`src/rtl/multi_sync_if.sv`:
```
// multi_sync_if: asynchronous inputs and synchronised level/edge outputs of multi_sync
interface multi_sync_if #(parameter int WIDTH = 4);
  logic [WIDTH-1:0] i_async_sig, o_q, o_rise, o_fall;
  modport master (output i_async_sig, input o_q, o_rise, o_fall);
  modport slave (input i_async_sig, output o_q, o_rise, o_fall);
endinterface

```
`src/rtl/multi_sync.sv`:
```
// multi_sync: per-channel CDC synchroniser, glitch filter under MULTI_SYNC_FILTER_EN, registered rise/fall pulses
module multi_sync #(
  parameter int WIDTH = 4,
  parameter int STAGES = 2,
  parameter int FILTER_LEN = 3
) (
  input logic clk,
  input logic rst,
  multi_sync_if.slave bus
);
  if (STAGES < 2) begin : g_bad_stages
    $error("multi_sync: STAGES must be at least 2");
  end
  if (FILTER_LEN < 1) begin : g_bad_filter
    $error("multi_sync: FILTER_LEN must be at least 1");
  end
  logic [WIDTH-1:0] r_sync [STAGES];
  logic [WIDTH-1:0] r_q, r_rise, r_fall, w_s, w_q_nxt;
  always_ff @(posedge clk) begin
    if (rst) begin
      for (int k = 0; k < STAGES; k++) r_sync[k] <= '0;
    end else begin
      r_sync[0] <= bus.i_async_sig;
      for (int k = 1; k < STAGES; k++) r_sync[k] <= r_sync[k-1];
    end
  end
  assign w_s = r_sync[STAGES-1];
`ifdef MULTI_SYNC_FILTER_EN
  localparam int CW = $clog2(FILTER_LEN + 1);
  localparam logic [CW-1:0] TOP = CW'(FILTER_LEN - 1);
  logic [CW-1:0] r_cnt [WIDTH];
  always_comb begin
    w_q_nxt = r_q;
    for (int i = 0; i < WIDTH; i++)
      w_q_nxt[i] = (w_s[i] != r_q[i] && r_cnt[i] == TOP) ? w_s[i] : r_q[i];
  end
  always_ff @(posedge clk) begin
    for (int i = 0; i < WIDTH; i++)
      r_cnt[i] <= (rst || w_s[i] == r_q[i] || r_cnt[i] == TOP) ? '0 : r_cnt[i] + 1'b1;
  end
`else
  assign w_q_nxt = w_s;
`endif
  always_ff @(posedge clk) begin
    if (rst) begin
      r_q <= '0;
      r_rise <= '0;
      r_fall <= '0;
    end else begin
      r_q <= w_q_nxt;
      r_rise <= w_q_nxt & ~r_q;
      r_fall <= ~w_q_nxt & r_q;
    end
  end
  assign bus.o_q = r_q;
  assign bus.o_rise = r_rise;
  assign bus.o_fall = r_fall;
endmodule

```
`src/flat_wrapper.sv`:
```
// flat-port wrapper written by rule: the top's interface ports become plain ports
module multi_sync_flat 
#(
  parameter int WIDTH = 4,
  parameter int STAGES = 2,
  parameter int FILTER_LEN = 3
)
  (clk, rst, bus_i_async_sig, bus_o_q, bus_o_rise, bus_o_fall);
  multi_sync_if #(.WIDTH(WIDTH)) bus_i ();
  input logic clk;
  input logic rst;
  input wire logic [$bits(bus_i.i_async_sig)-1:0] bus_i_async_sig;
  output wire logic [$bits(bus_i.o_q)-1:0] bus_o_q;
  output wire logic [$bits(bus_i.o_rise)-1:0] bus_o_rise;
  output wire logic [$bits(bus_i.o_fall)-1:0] bus_o_fall;
  assign bus_i.i_async_sig = bus_i_async_sig;
  assign bus_o_q = bus_i.o_q;
  assign bus_o_rise = bus_i.o_rise;
  assign bus_o_fall = bus_i.o_fall;
  multi_sync #(.WIDTH(WIDTH), .STAGES(STAGES), .FILTER_LEN(FILTER_LEN)) u_core (.clk(clk), .rst(rst), .bus(bus_i));
endmodule
```
`config.mk`:
```
export PLATFORM = asap7
export DESIGN_NAME = multi_sync_flat
export DESIGN_NICKNAME = d
export VERILOG_FILES = /design/src/rtl/multi_sync_if.sv /design/src/rtl/multi_sync.sv /design/src/flat_wrapper.sv
export SDC_FILE = /design/constraint.sdc
export NUM_CORES = 1
export LEC_CHECK = 0
export BUFFER_PORTS_ARGS = -buffer_cell BUFx2_ASAP7_75t_R
export CORE_AREA = 2 2 6.2 6.4
export CORNER = WC
export CTS_CLUSTER_DIAMETER = 10
export DETAILED_ROUTE_END_ITERATION = 8
export DIE_AREA = 0 0 8.2 8.4
export GPL_TIMING_DRIVEN = 0
export MAX_ROUTING_LAYER = M5
export PLACE_DENSITY_LB_ADDON = 0.08
export SLEW_MARGIN = 0
export SYNTH_ARGS = -nofsm -noshare
export SYNTH_HDL_FRONTEND = slang
export SYNTH_SLANG_ARGS = --single-unit
```
`constraint.sdc`:
```
# times in ps, capacitances in fF
create_clock -name clk -period 395 [get_ports clk]
set_input_delay 39.5 -clock clk [delete_from_list [all_inputs] [get_ports clk]]
set_output_delay 39.5 -clock clk [all_outputs]
set_load 2 [all_outputs]
```
==> results of run 1 <==
==> routing by layer <==
metal  up-vias  GRT usage  wire length, um
M7           -          -                0
M1         200          -                -
M5           0    0.01347                6
M3          21    0.03670               38
M2         188    0.03961               48
M6           0          -                0
M4           9    0.01831               14
==> cell families (layout without fill, tap and decap cells) <==
family | Yosys count | after routing | share of synthesized area
buffers and inverters | 14 | 38 | 0.1032
and+or+nand+nor | 20 | 20 | 0.2516
DFF | 20 | 20 | 0.6452
==> synthesized netlist by cell type, drive strengths merged <==
master	count
AND2	8
AND3	4
BUF	1
DFFHQN	20
INV	13
NOR2	8
==> worst min-delay path by stage <==
| stage | start | to | slack [ps] | depth (start not counted) |
|---|---|---|---|---|
| after floorplan | bus_i_async_sig[0] | u_core.r_sync[0][0] | 49 | 1 |
| after global placement | rst | u_core.r_sync[0][7] | 62 | 2 |
| after detailed placement | rst | u_core.r_sync[0][7] | 63 | 2 |
| after CTS | rst | u_core.r_sync[0][4] | 12 | 3 |
| after global routing | rst | u_core.r_sync[0][7] | 11 | 3 |
| final | rst | u_core.r_sync[0][4] | 11 | 3 |
==> sequential cells by signal, indices dropped and copies added (netlist names) <==
name / cells
u_core.bus.o_fall: 4
u_core.bus.o_q: 4
u_core.bus.o_rise: 4
u_core.r_sync: 8
==> cells in the final DEF, fill, tap and decap left out <==
cell and n:
NOR2x2 4, AND3x2 4, NOR2x1 4, INVx1 12
DFFHQNx1 20, BUFx2 24, INVx8 1, AND2x4 4
AND2x2 4, BUFx12f 1
==> timing repair <==
action | CTS | global route
resized for setup | 0 | 0
hold buffers | 5 | 0
hold endpoints to repair | 12 | 0
==> where the power goes <==
part           leakage (nW)  switching (mW)  internal [mW]
logic                  96.1         0.00267        0.00340
registers              53.3        0.000839         0.0483
clock network          2.83          0.0128        0.00616
total                   152          0.0163         0.0578
==> final cells by class <==
class                      instances  area [sq um]
tap                               30        0.8748
multi-input combinational         20         2.274
sequential                        20         5.832
clock buffer                       3        0.2187
timing repair buffer              21         1.531
buffer                             1        0.2624
fill                              82         4.957
inverter                          13        0.6707
==> worst max-delay path: stages, from the launching register on <==
cell and delay, ps:
DFFHQNx1 93, INVx1 24, BUFx2 36
==> results.json, run 1 <==
{
  "status": "completed",
  "ys_warn_count": 1,
  "layout.cells.non_filler": 108,
  "grt_use_total": 0.02819,
  "cts_root_buffer": "BUFx2",
  "period_needed_ps": 260.1,
  "synth_largest_area_cell": "DFFHQNx1",
  "port_buffers": 16,
  "fin_area_sq_um": 11.66,
  "post-cts-setup-buffer-count": 0,
  "grt_max_degree": 11,
  "rsz0062_at_grt": "no",
  "worstSetupPathType": "reg -> out",
  "timing.setup.tns_ps": 0,
  "core_area_sq_um": 16.62,
  "htree_num_levels": 1,
  "diodes": 0,
  "wirelength_um": 108,
  "post-place-ws_ps": 216.2,
  "cts-buffers-inserted": 3,
  "drtPass1Iterations": 2,
  "worstMarginPinSlew_ps": 53.93,
  "power_uw": 74.28,
  "rows": 15,
  "synth-seq-area-share": 0.6452,
  "fmax_ghz": 3.845,
  "dieArea_sq_um": 68.88,
  "finalWeightedCongestion": 0.5233,
  "start_util": 0.5439,
  "dp_hpwl_um": 91,
  "whs_ps": 11.12,
  "clock_latency_ps": 67,
  "setup_violations": 0,
  "p_per_area_nw_per_um2": 6368,
  "hp-class": "in -> reg",
  "mappedNetlistArea_sq_um": 9.040,
  "post-place-cells": 100,
  "die_w_um": 8.200,
  "drt_iter0_drc": 20,
  "crit_path_end": "bus_o_q[0]",
  "pin_count": 18,
  "synth_top_area_frac": 0.6452,
  "via_per_inst": 3.870,
  "cts_tree": "done",
  "timing.rr.end": "u_core.bus.o_fall[3]",
  "overflow": 0,
  "r2r.worst_path.cells": 2,
  "placed_area_sq_um": 11.08,
  "final_util": 0.7018,
  "hold_violations": 0,
  "drv_slew": 0,
  "crit_fanout": 2,
  "cap_violations": 0,
  "period_share": 0.6584,
  "setup_ws_ps": 134.9,
  "synth_area_leaders": "DFFHQNx1, AND2x4, NOR2x2, INVx1, AND3x2",
  "die_h_um": 8.400,
  "synthCells": 54,
  "area_growth_pct": 29.03,
  "slew_headroom": 0.8315,
  "critPathLaunch": "u_core.bus.o_q[0]",
  "clockBufferDepth": 2,
  "syn_nets": 60,
  "drc": 0,
  "wl_per_cell_um": 1.000,
  "rr_startpoint": "u_core.bus.o_q[3]",
  "rrSetupSlack_ps": 221,
  "end_kind": "output pin",
  "ant_nets": 0,
  "fin_worst_skew_ps": 0.9380,
  "max-vdd-ir-drop_v": 0.001694,
  "grt_pass1_vias": 439,
  "grt_pass1_wl_um": 182,
  "num_vias": 418,
  "crit_required_ps": 356,
  "p_leak_nw": 152.3,
  "clk_pin_slew_ps": 49,
  "drive_gt1_frac": 0.5385,
  "startpoint_type": "register",
  "yosysUniqueCellTypes": 9,
  "avgSynthCellArea_sq_um": 0.1674,
  "worstPathArrival_ps": 221,
  "clock-sinks": 20,
  "ys_seq_elements": 20,
  "fin_nets": 86
}
(Power assumes the default switching activity.)
==> inputs of run 2 (changes only) <==
ABC_AREA = 1   (was unset)
CORE_AREA = 2 2 6.5 6.7   (was 2 2 6.2 6.4)
DIE_AREA = 0 0 8.5 8.7   (was 0 0 8.2 8.4)
clock period = 270 ps   (was 395 ps; I/O delays follow)
==> run 2 against run 1 <==
Against the previous run:
- combinational power is 51% higher
- clock skew is 4.1 ps higher
- sequential share of layout area is 2.2 points lower
- die area is 7.4% higher
- worst setup slack worse by 120 ps
- register-to-register slack worse by 120 ps
- critical path type unchanged
==> results.json, run 2 <==
{
  "status": "completed",
  "grt_pass1_wl_um": 174,
  "ys_warn_count": 1,
  "mappedNetlistArea_sq_um": 9.506,
  "mostFrequentLayoutCells": "BUFx2, DFFHQNx1, INVx1",
  "ant_nets": 0,
  "crit_buf_inv": 2,
  "grt_max_degree": 11,
  "swShare": 0.2215,
  "num_vias": 446,
  "power_uw": 108.4,
  "worstPathArrival_ps": 225,
  "hold_violations": 0,
  "worstMarginPinSlew_ps": 61.88,
  "setup_violations": 0,
  "synthCells": 62,
  "wl_per_cell_um": 0.9407,
  "synth_largest_area_cell": "DFFHQNx1",
  "synth_most_common_cell": "DFFHQNx1",
  "pin_count": 18,
  "grt_use_total": 0.02507,
  "drt_iter0_drc": 4,
  "clockBufferDepth": 2,
  "finalWeightedCongestion": 0.5113,
  "p_leak_nw": 142.3,
  "wirelength_um": 111,
  "clock_latency_ps": 64,
  "hp-class": "in -> reg",
  "cts-buffers-inserted": 3,
  "drc": 0,
  "timing.setup.tns_ps": 0,
  "worstSetupPathType": "reg -> out",
  "cpPeakStageDelay_ps": 102,
  "drive_gt1_frac": 0.3488,
  "startpoint_type": "register",
  "synthFlopType": "DFFHQNx1",
  "area_growth_pct": 28.22,
  "start_util": 0.4969,
  "fmax_ghz": 3.970,
  "diodes": 0,
  "cts_root_buffer": "BUFx2",
  "htree_num_levels": 1,
  "drv_slew": 0,
  "cts_tree": "done",
  "fin_worst_skew_ps": 5.044,
  "drtPass1Iterations": 2,
  "p_per_area_nw_per_um2": 8891,
  "power_frac_clock": 0.248,
  "syn_nets": 68,
  "period_needed_ps": 251.9,
  "die_h_um": 8.700,
  "avgSynthCellArea_sq_um": 0.1533,
  "synthArstFlopShare": 0,
  "synth_top_area_frac": 0.6135,
  "grt_pass1_vias": 436,
  "cts_resized": 0,
  "post-place-cells": 110,
  "clock-sinks": 20,
  "slew_headroom": 0.8066,
  "port_buffers": 16,
  "synth-seq-area-share": 0.6135,
  "clk_pin_slew_ps": 46,
  "via_per_inst": 3.780,
  "pwr-share-comb": 0.086,
  "period_share": 0.9330,
  "synth_area_leaders": "DFFHQNx1, NOR3x1, NOR2x1, INVx1, BUFx12f",
  "crit_required_ps": 243,
  "yosysUniqueCellTypes": 7,
  "p_switching_uw": 24.01,
  "ys_seq_elements": 20,
  "fin_nets": 94,
  "rsz0062_at_grt": "no",
  "dieArea_sq_um": 73.95,
  "synth_common_cells": "DFFHQNx1, INVx1, NOR2x1",
  "max-vdd-ir-drop_v": 0.003219,
  "cp_slowest_cell": "DFFHQNx1",
  "end_kind": "output pin",
  "layout.cells.non_filler": 118,
  "final_common_cell": "BUFx2",
  "dp_hpwl_um": 95.10,
  "largest_reg_flops": 8,
  "overflow": 0,
  "power_frac_seq": 0.666,
  "path_cells": "INVx2 -> BUFx2",
  "rows": 16,
  "crit_family": "flip-flops",
  "top_register": "u_core.r_sync",
  "crit_fanout": 2,
  "die_w_um": 8.500,
  "cap_violations": 0,
  "core_area_sq_um": 19.13,
  "power.internal_uw": 84.22
}
run 2: cell families after synthesis:
logic type,count (synthesis),synth area share
buf+inv,22,0.1411
flops,20,0.6135
simple gates,20,0.2454
run 2: final cells by class:
type | count | area [sq um]
Tap cell | 32 | 0.9331
Buffer | 2 | 0.4082
Sequential cell | 20 | 5.832
Fill cell | 102 | 6.940
Clock buffer | 3 | 0.2187
Timing Repair Buffer | 21 | 1.531
Inverter | 20 | 0.9331
Multi-Input combinational cell | 20 | 2.333
run 2: per-layer routing:
layer / GRT usage / vias up / routed length (um)
M1: - / 220 / -
M2: 0.04072 / 204 / 51
M3: 0.03043 / 18 / 41
M4: 0.01720 / 4 / 16
M5: 0.008269 / 0 / 1
M6: - / 0 / 0
M7: - / - / 0
run 2: power by group through the flow:
stage	Combinational, mW	Clock, mW	Sequential, mW
2_1_floorplan	0.00613	0	0.0749
4_1_cts	0.00946	0.0273	0.0722
5_1_grt	0.00979	0.0290	0.0722
3_3_place_gp	0.00826	0	0.0750
6_report	0.00929	0.0269	0.0722
3_5_place_dp	0.00837	0	0.0750
run 2: worst paths after layout:
check	startpoint	end	slack, ps	cells after the start
worst max register to register	u_core.r_sync[0][4]	u_core.bus.o_fall[0]	102	2
worst min-delay path	bus_i_async_sig[1]	u_core.r_sync[0][1]	6	4
worst min register to register	u_core.r_sync[0][0]	u_core.r_sync[0][4]	66	1
worst max-delay path	u_core.bus.o_q[2]	bus_o_q[2]	18	2
run 2: stage by stage:
stage                     setup WS, ps    util  area, sq um  hold WS [ps]
after global routing             10.22  0.6372        12.19         3.242
after CTS                        16.13  0.6372        12.19         5.586
after global placement           100.0  0.6067        11.61         50.83
final                            18.08  0.6372        12.19         6.485
after detailed placement         96.97  0.6067        11.61         51.04
after floorplan                  112.4       -        9.506         30.42
run 2: timing repair:
item | CTS | global route
hold buffers | 5 | 0
setup buffers | 0 | 0
endpoints found under the hold margin | 20 | 0
run 2: worst reg2reg max path: cells and delay by family, from the launching register on:
| kind | cells | stage delay (ps) |
|---|---|---|
| buf+inv | 1 | 26 |
| simple gates | 1 | 18 |
| flops | 1 | 103 |
==> inputs of run 3 (changes only) <==
RECOVER_POWER = 25   (was unset)
==> run 3 against run 2 <==
Against the previous run:
- maximum frequency hardly changed
- clock skew hardly changed
- clock-buffer cell count is the same
- largest cell class unchanged
- critical path type unchanged
- design area fell by 2.2%
- die area unchanged
- critical path depth unchanged
- utilization decreased by 1.4 points
- non-clock buffer count unchanged
- flip-flop and latch count is the same
==> results.json, run 3 (synthesis gave the netlist of run 2 again) <==
{
  "power_uw": 107.3,
  "post-cts-setup-buffer-count": 0,
  "p_leak_nw": 135.7,
  "worstSetupPathType": "reg -> out",
  "wirelength_um": 111,
  "path_cells": "INVx2 -> BUFx2",
  "dp_hpwl_um": 95.10,
  "top_register": "u_core.r_sync",
  "wl_per_cell_um": 0.9407,
  "rsz0062_at_grt": "no",
  "port_buffers": 16,
  "finalWeightedCongestion": 0.5113,
  "num_vias": 446,
  "die_h_um": 8.700,
  "clock-sinks": 20,
  "hold_violations": 0,
  "rows": 16,
  "ant_nets": 0,
  "period_needed_ps": 251.9,
  "overflow": 0,
  "pin_count": 18,
  "crit_required_ps": 243,
  "crit_buf_inv": 2,
  "fin_nets": 94,
  "crit_fanout": 2,
  "via_per_inst": 3.780,
  "post-place-ws_ps": 96.97,
  "drive_gt1_frac": 0.3488,
  "grt_use_total": 0.02507,
  "area_growth_pct": 25.46,
  "worstPathArrival_ps": 225,
  "drc": 0,
  "drtPass1Iterations": 2,
  "regArea_sq_um": 5.832,
  "end_kind": "output pin",
  "grt_pass1_wl_um": 174,
  "placed_area_sq_um": 11.61,
  "multi_input_area_sq_um": 2.333,
  "cap_violations": 0,
  "final_common_cell": "BUFx2",
  "final_util": 0.6235,
  "setup_violations": 0,
  "mostFrequentLayoutCells": "BUFx2, DFFHQNx1, INVx1",
  "period_share": 0.9329,
  "fill_cells": 101,
  "whs_ps": 6.444,
  "die_w_um": 8.500,
  "max-vdd-ir-drop_v": 0.003201,
  "cpPeakStageDelay_ps": 102,
  "clockBufferDepth": 2,
  "setup_ws_ps": 18.11,
  "cts-buffers-inserted": 3,
  "status": "completed",
  "cts_root_buffer": "BUFx2",
  "drv_slew": 0,
  "drt_iter0_drc": 4,
  "ctsHoldBuffers": 5,
  "diodes": 0,
  "p_per_area_nw_per_um2": 9000,
  "fin_area_sq_um": 11.93,
  "timing.setup.tns_ps": 0,
  "fmax_ghz": 3.970,
  "grt_pass1_vias": 436,
  "layout.cells.non_filler": 118,
  "clk_pin_slew_ps": 46,
  "cts_tree": "done",
  "cts_resized": 0,
  "crit_family": "flip-flops",
  "start_util": 0.4969,
  "htree_num_levels": 1,
  "post-place-cells": 110,
  "grt_max_degree": 11,
  "worstMarginPinSlew_ps": 92.98,
  "core_area_sq_um": 19.13,
  "cp_slowest_cell": "DFFHQNx1",
  "hp-class": "in -> reg",
  "startpoint_type": "register",
  "largest_reg_flops": 8,
  "slew_headroom": 0.7094,
  "clock_latency_ps": 64,
  "fin_worst_skew_ps": 5.083,
  "dieArea_sq_um": 73.95
}
[run 3: changes by cell type in the layout (fill, tap and decap cells not counted)]
cell / before / now
BUFx12f: 1 / 0
BUFx6f: 1 / 0
BUFx2: 24 / 26
[run 3: worst paths after layout]
| kind | startpoint | end | slack (ps) | cells past startpoint |
|---|---|---|---|---|
| max reg2reg | u_core.r_sync[0][4] | u_core.bus.o_fall[0] | 102 | 2 |
| min reg2reg | u_core.r_sync[0][0] | u_core.r_sync[0][4] | 67 | 1 |
| min | bus_i_async_sig[1] | u_core.r_sync[0][1] | 6 | 4 |
| max | u_core.bus.o_q[2] | bus_o_q[2] | 18 | 2 |
[run 3: final cells by class]
type                            count  area share
Timing Repair Buffer               21      0.1284
Multi-Input combinational cell     20      0.1956
Buffer                              2     0.01222
Inverter                           20     0.07824
Clock buffer                        3     0.01834
Tap cell                           32     0.07824
Sequential cell                    20      0.4890
[run 3: report_power, final]
group          internal, mW  switching (mW)
clock network       0.00901          0.0179
registers            0.0706         0.00146
logic               0.00372         0.00445
total                0.0834          0.0238
[run 3: layer usage]
layer / routed length [um] / track usage / vias up / share of wire
M1: - / - / 220 / -
M2: 51 / 0.04072 / 204 / 0.46
M3: 41 / 0.03043 / 18 / 0.37
M4: 17 / 0.01720 / 4 / 0.15
M5: 1 / 0.008269 / 0 / 0.0090
M6: 0 / - / 0 / 0
M7: 0 / - / - / 0
[run 3: tightest hold or removal path: stages]
cell and delay [ps]:
BUFx2 23, BUFx2 26, INVx1 11, NOR2x1 12
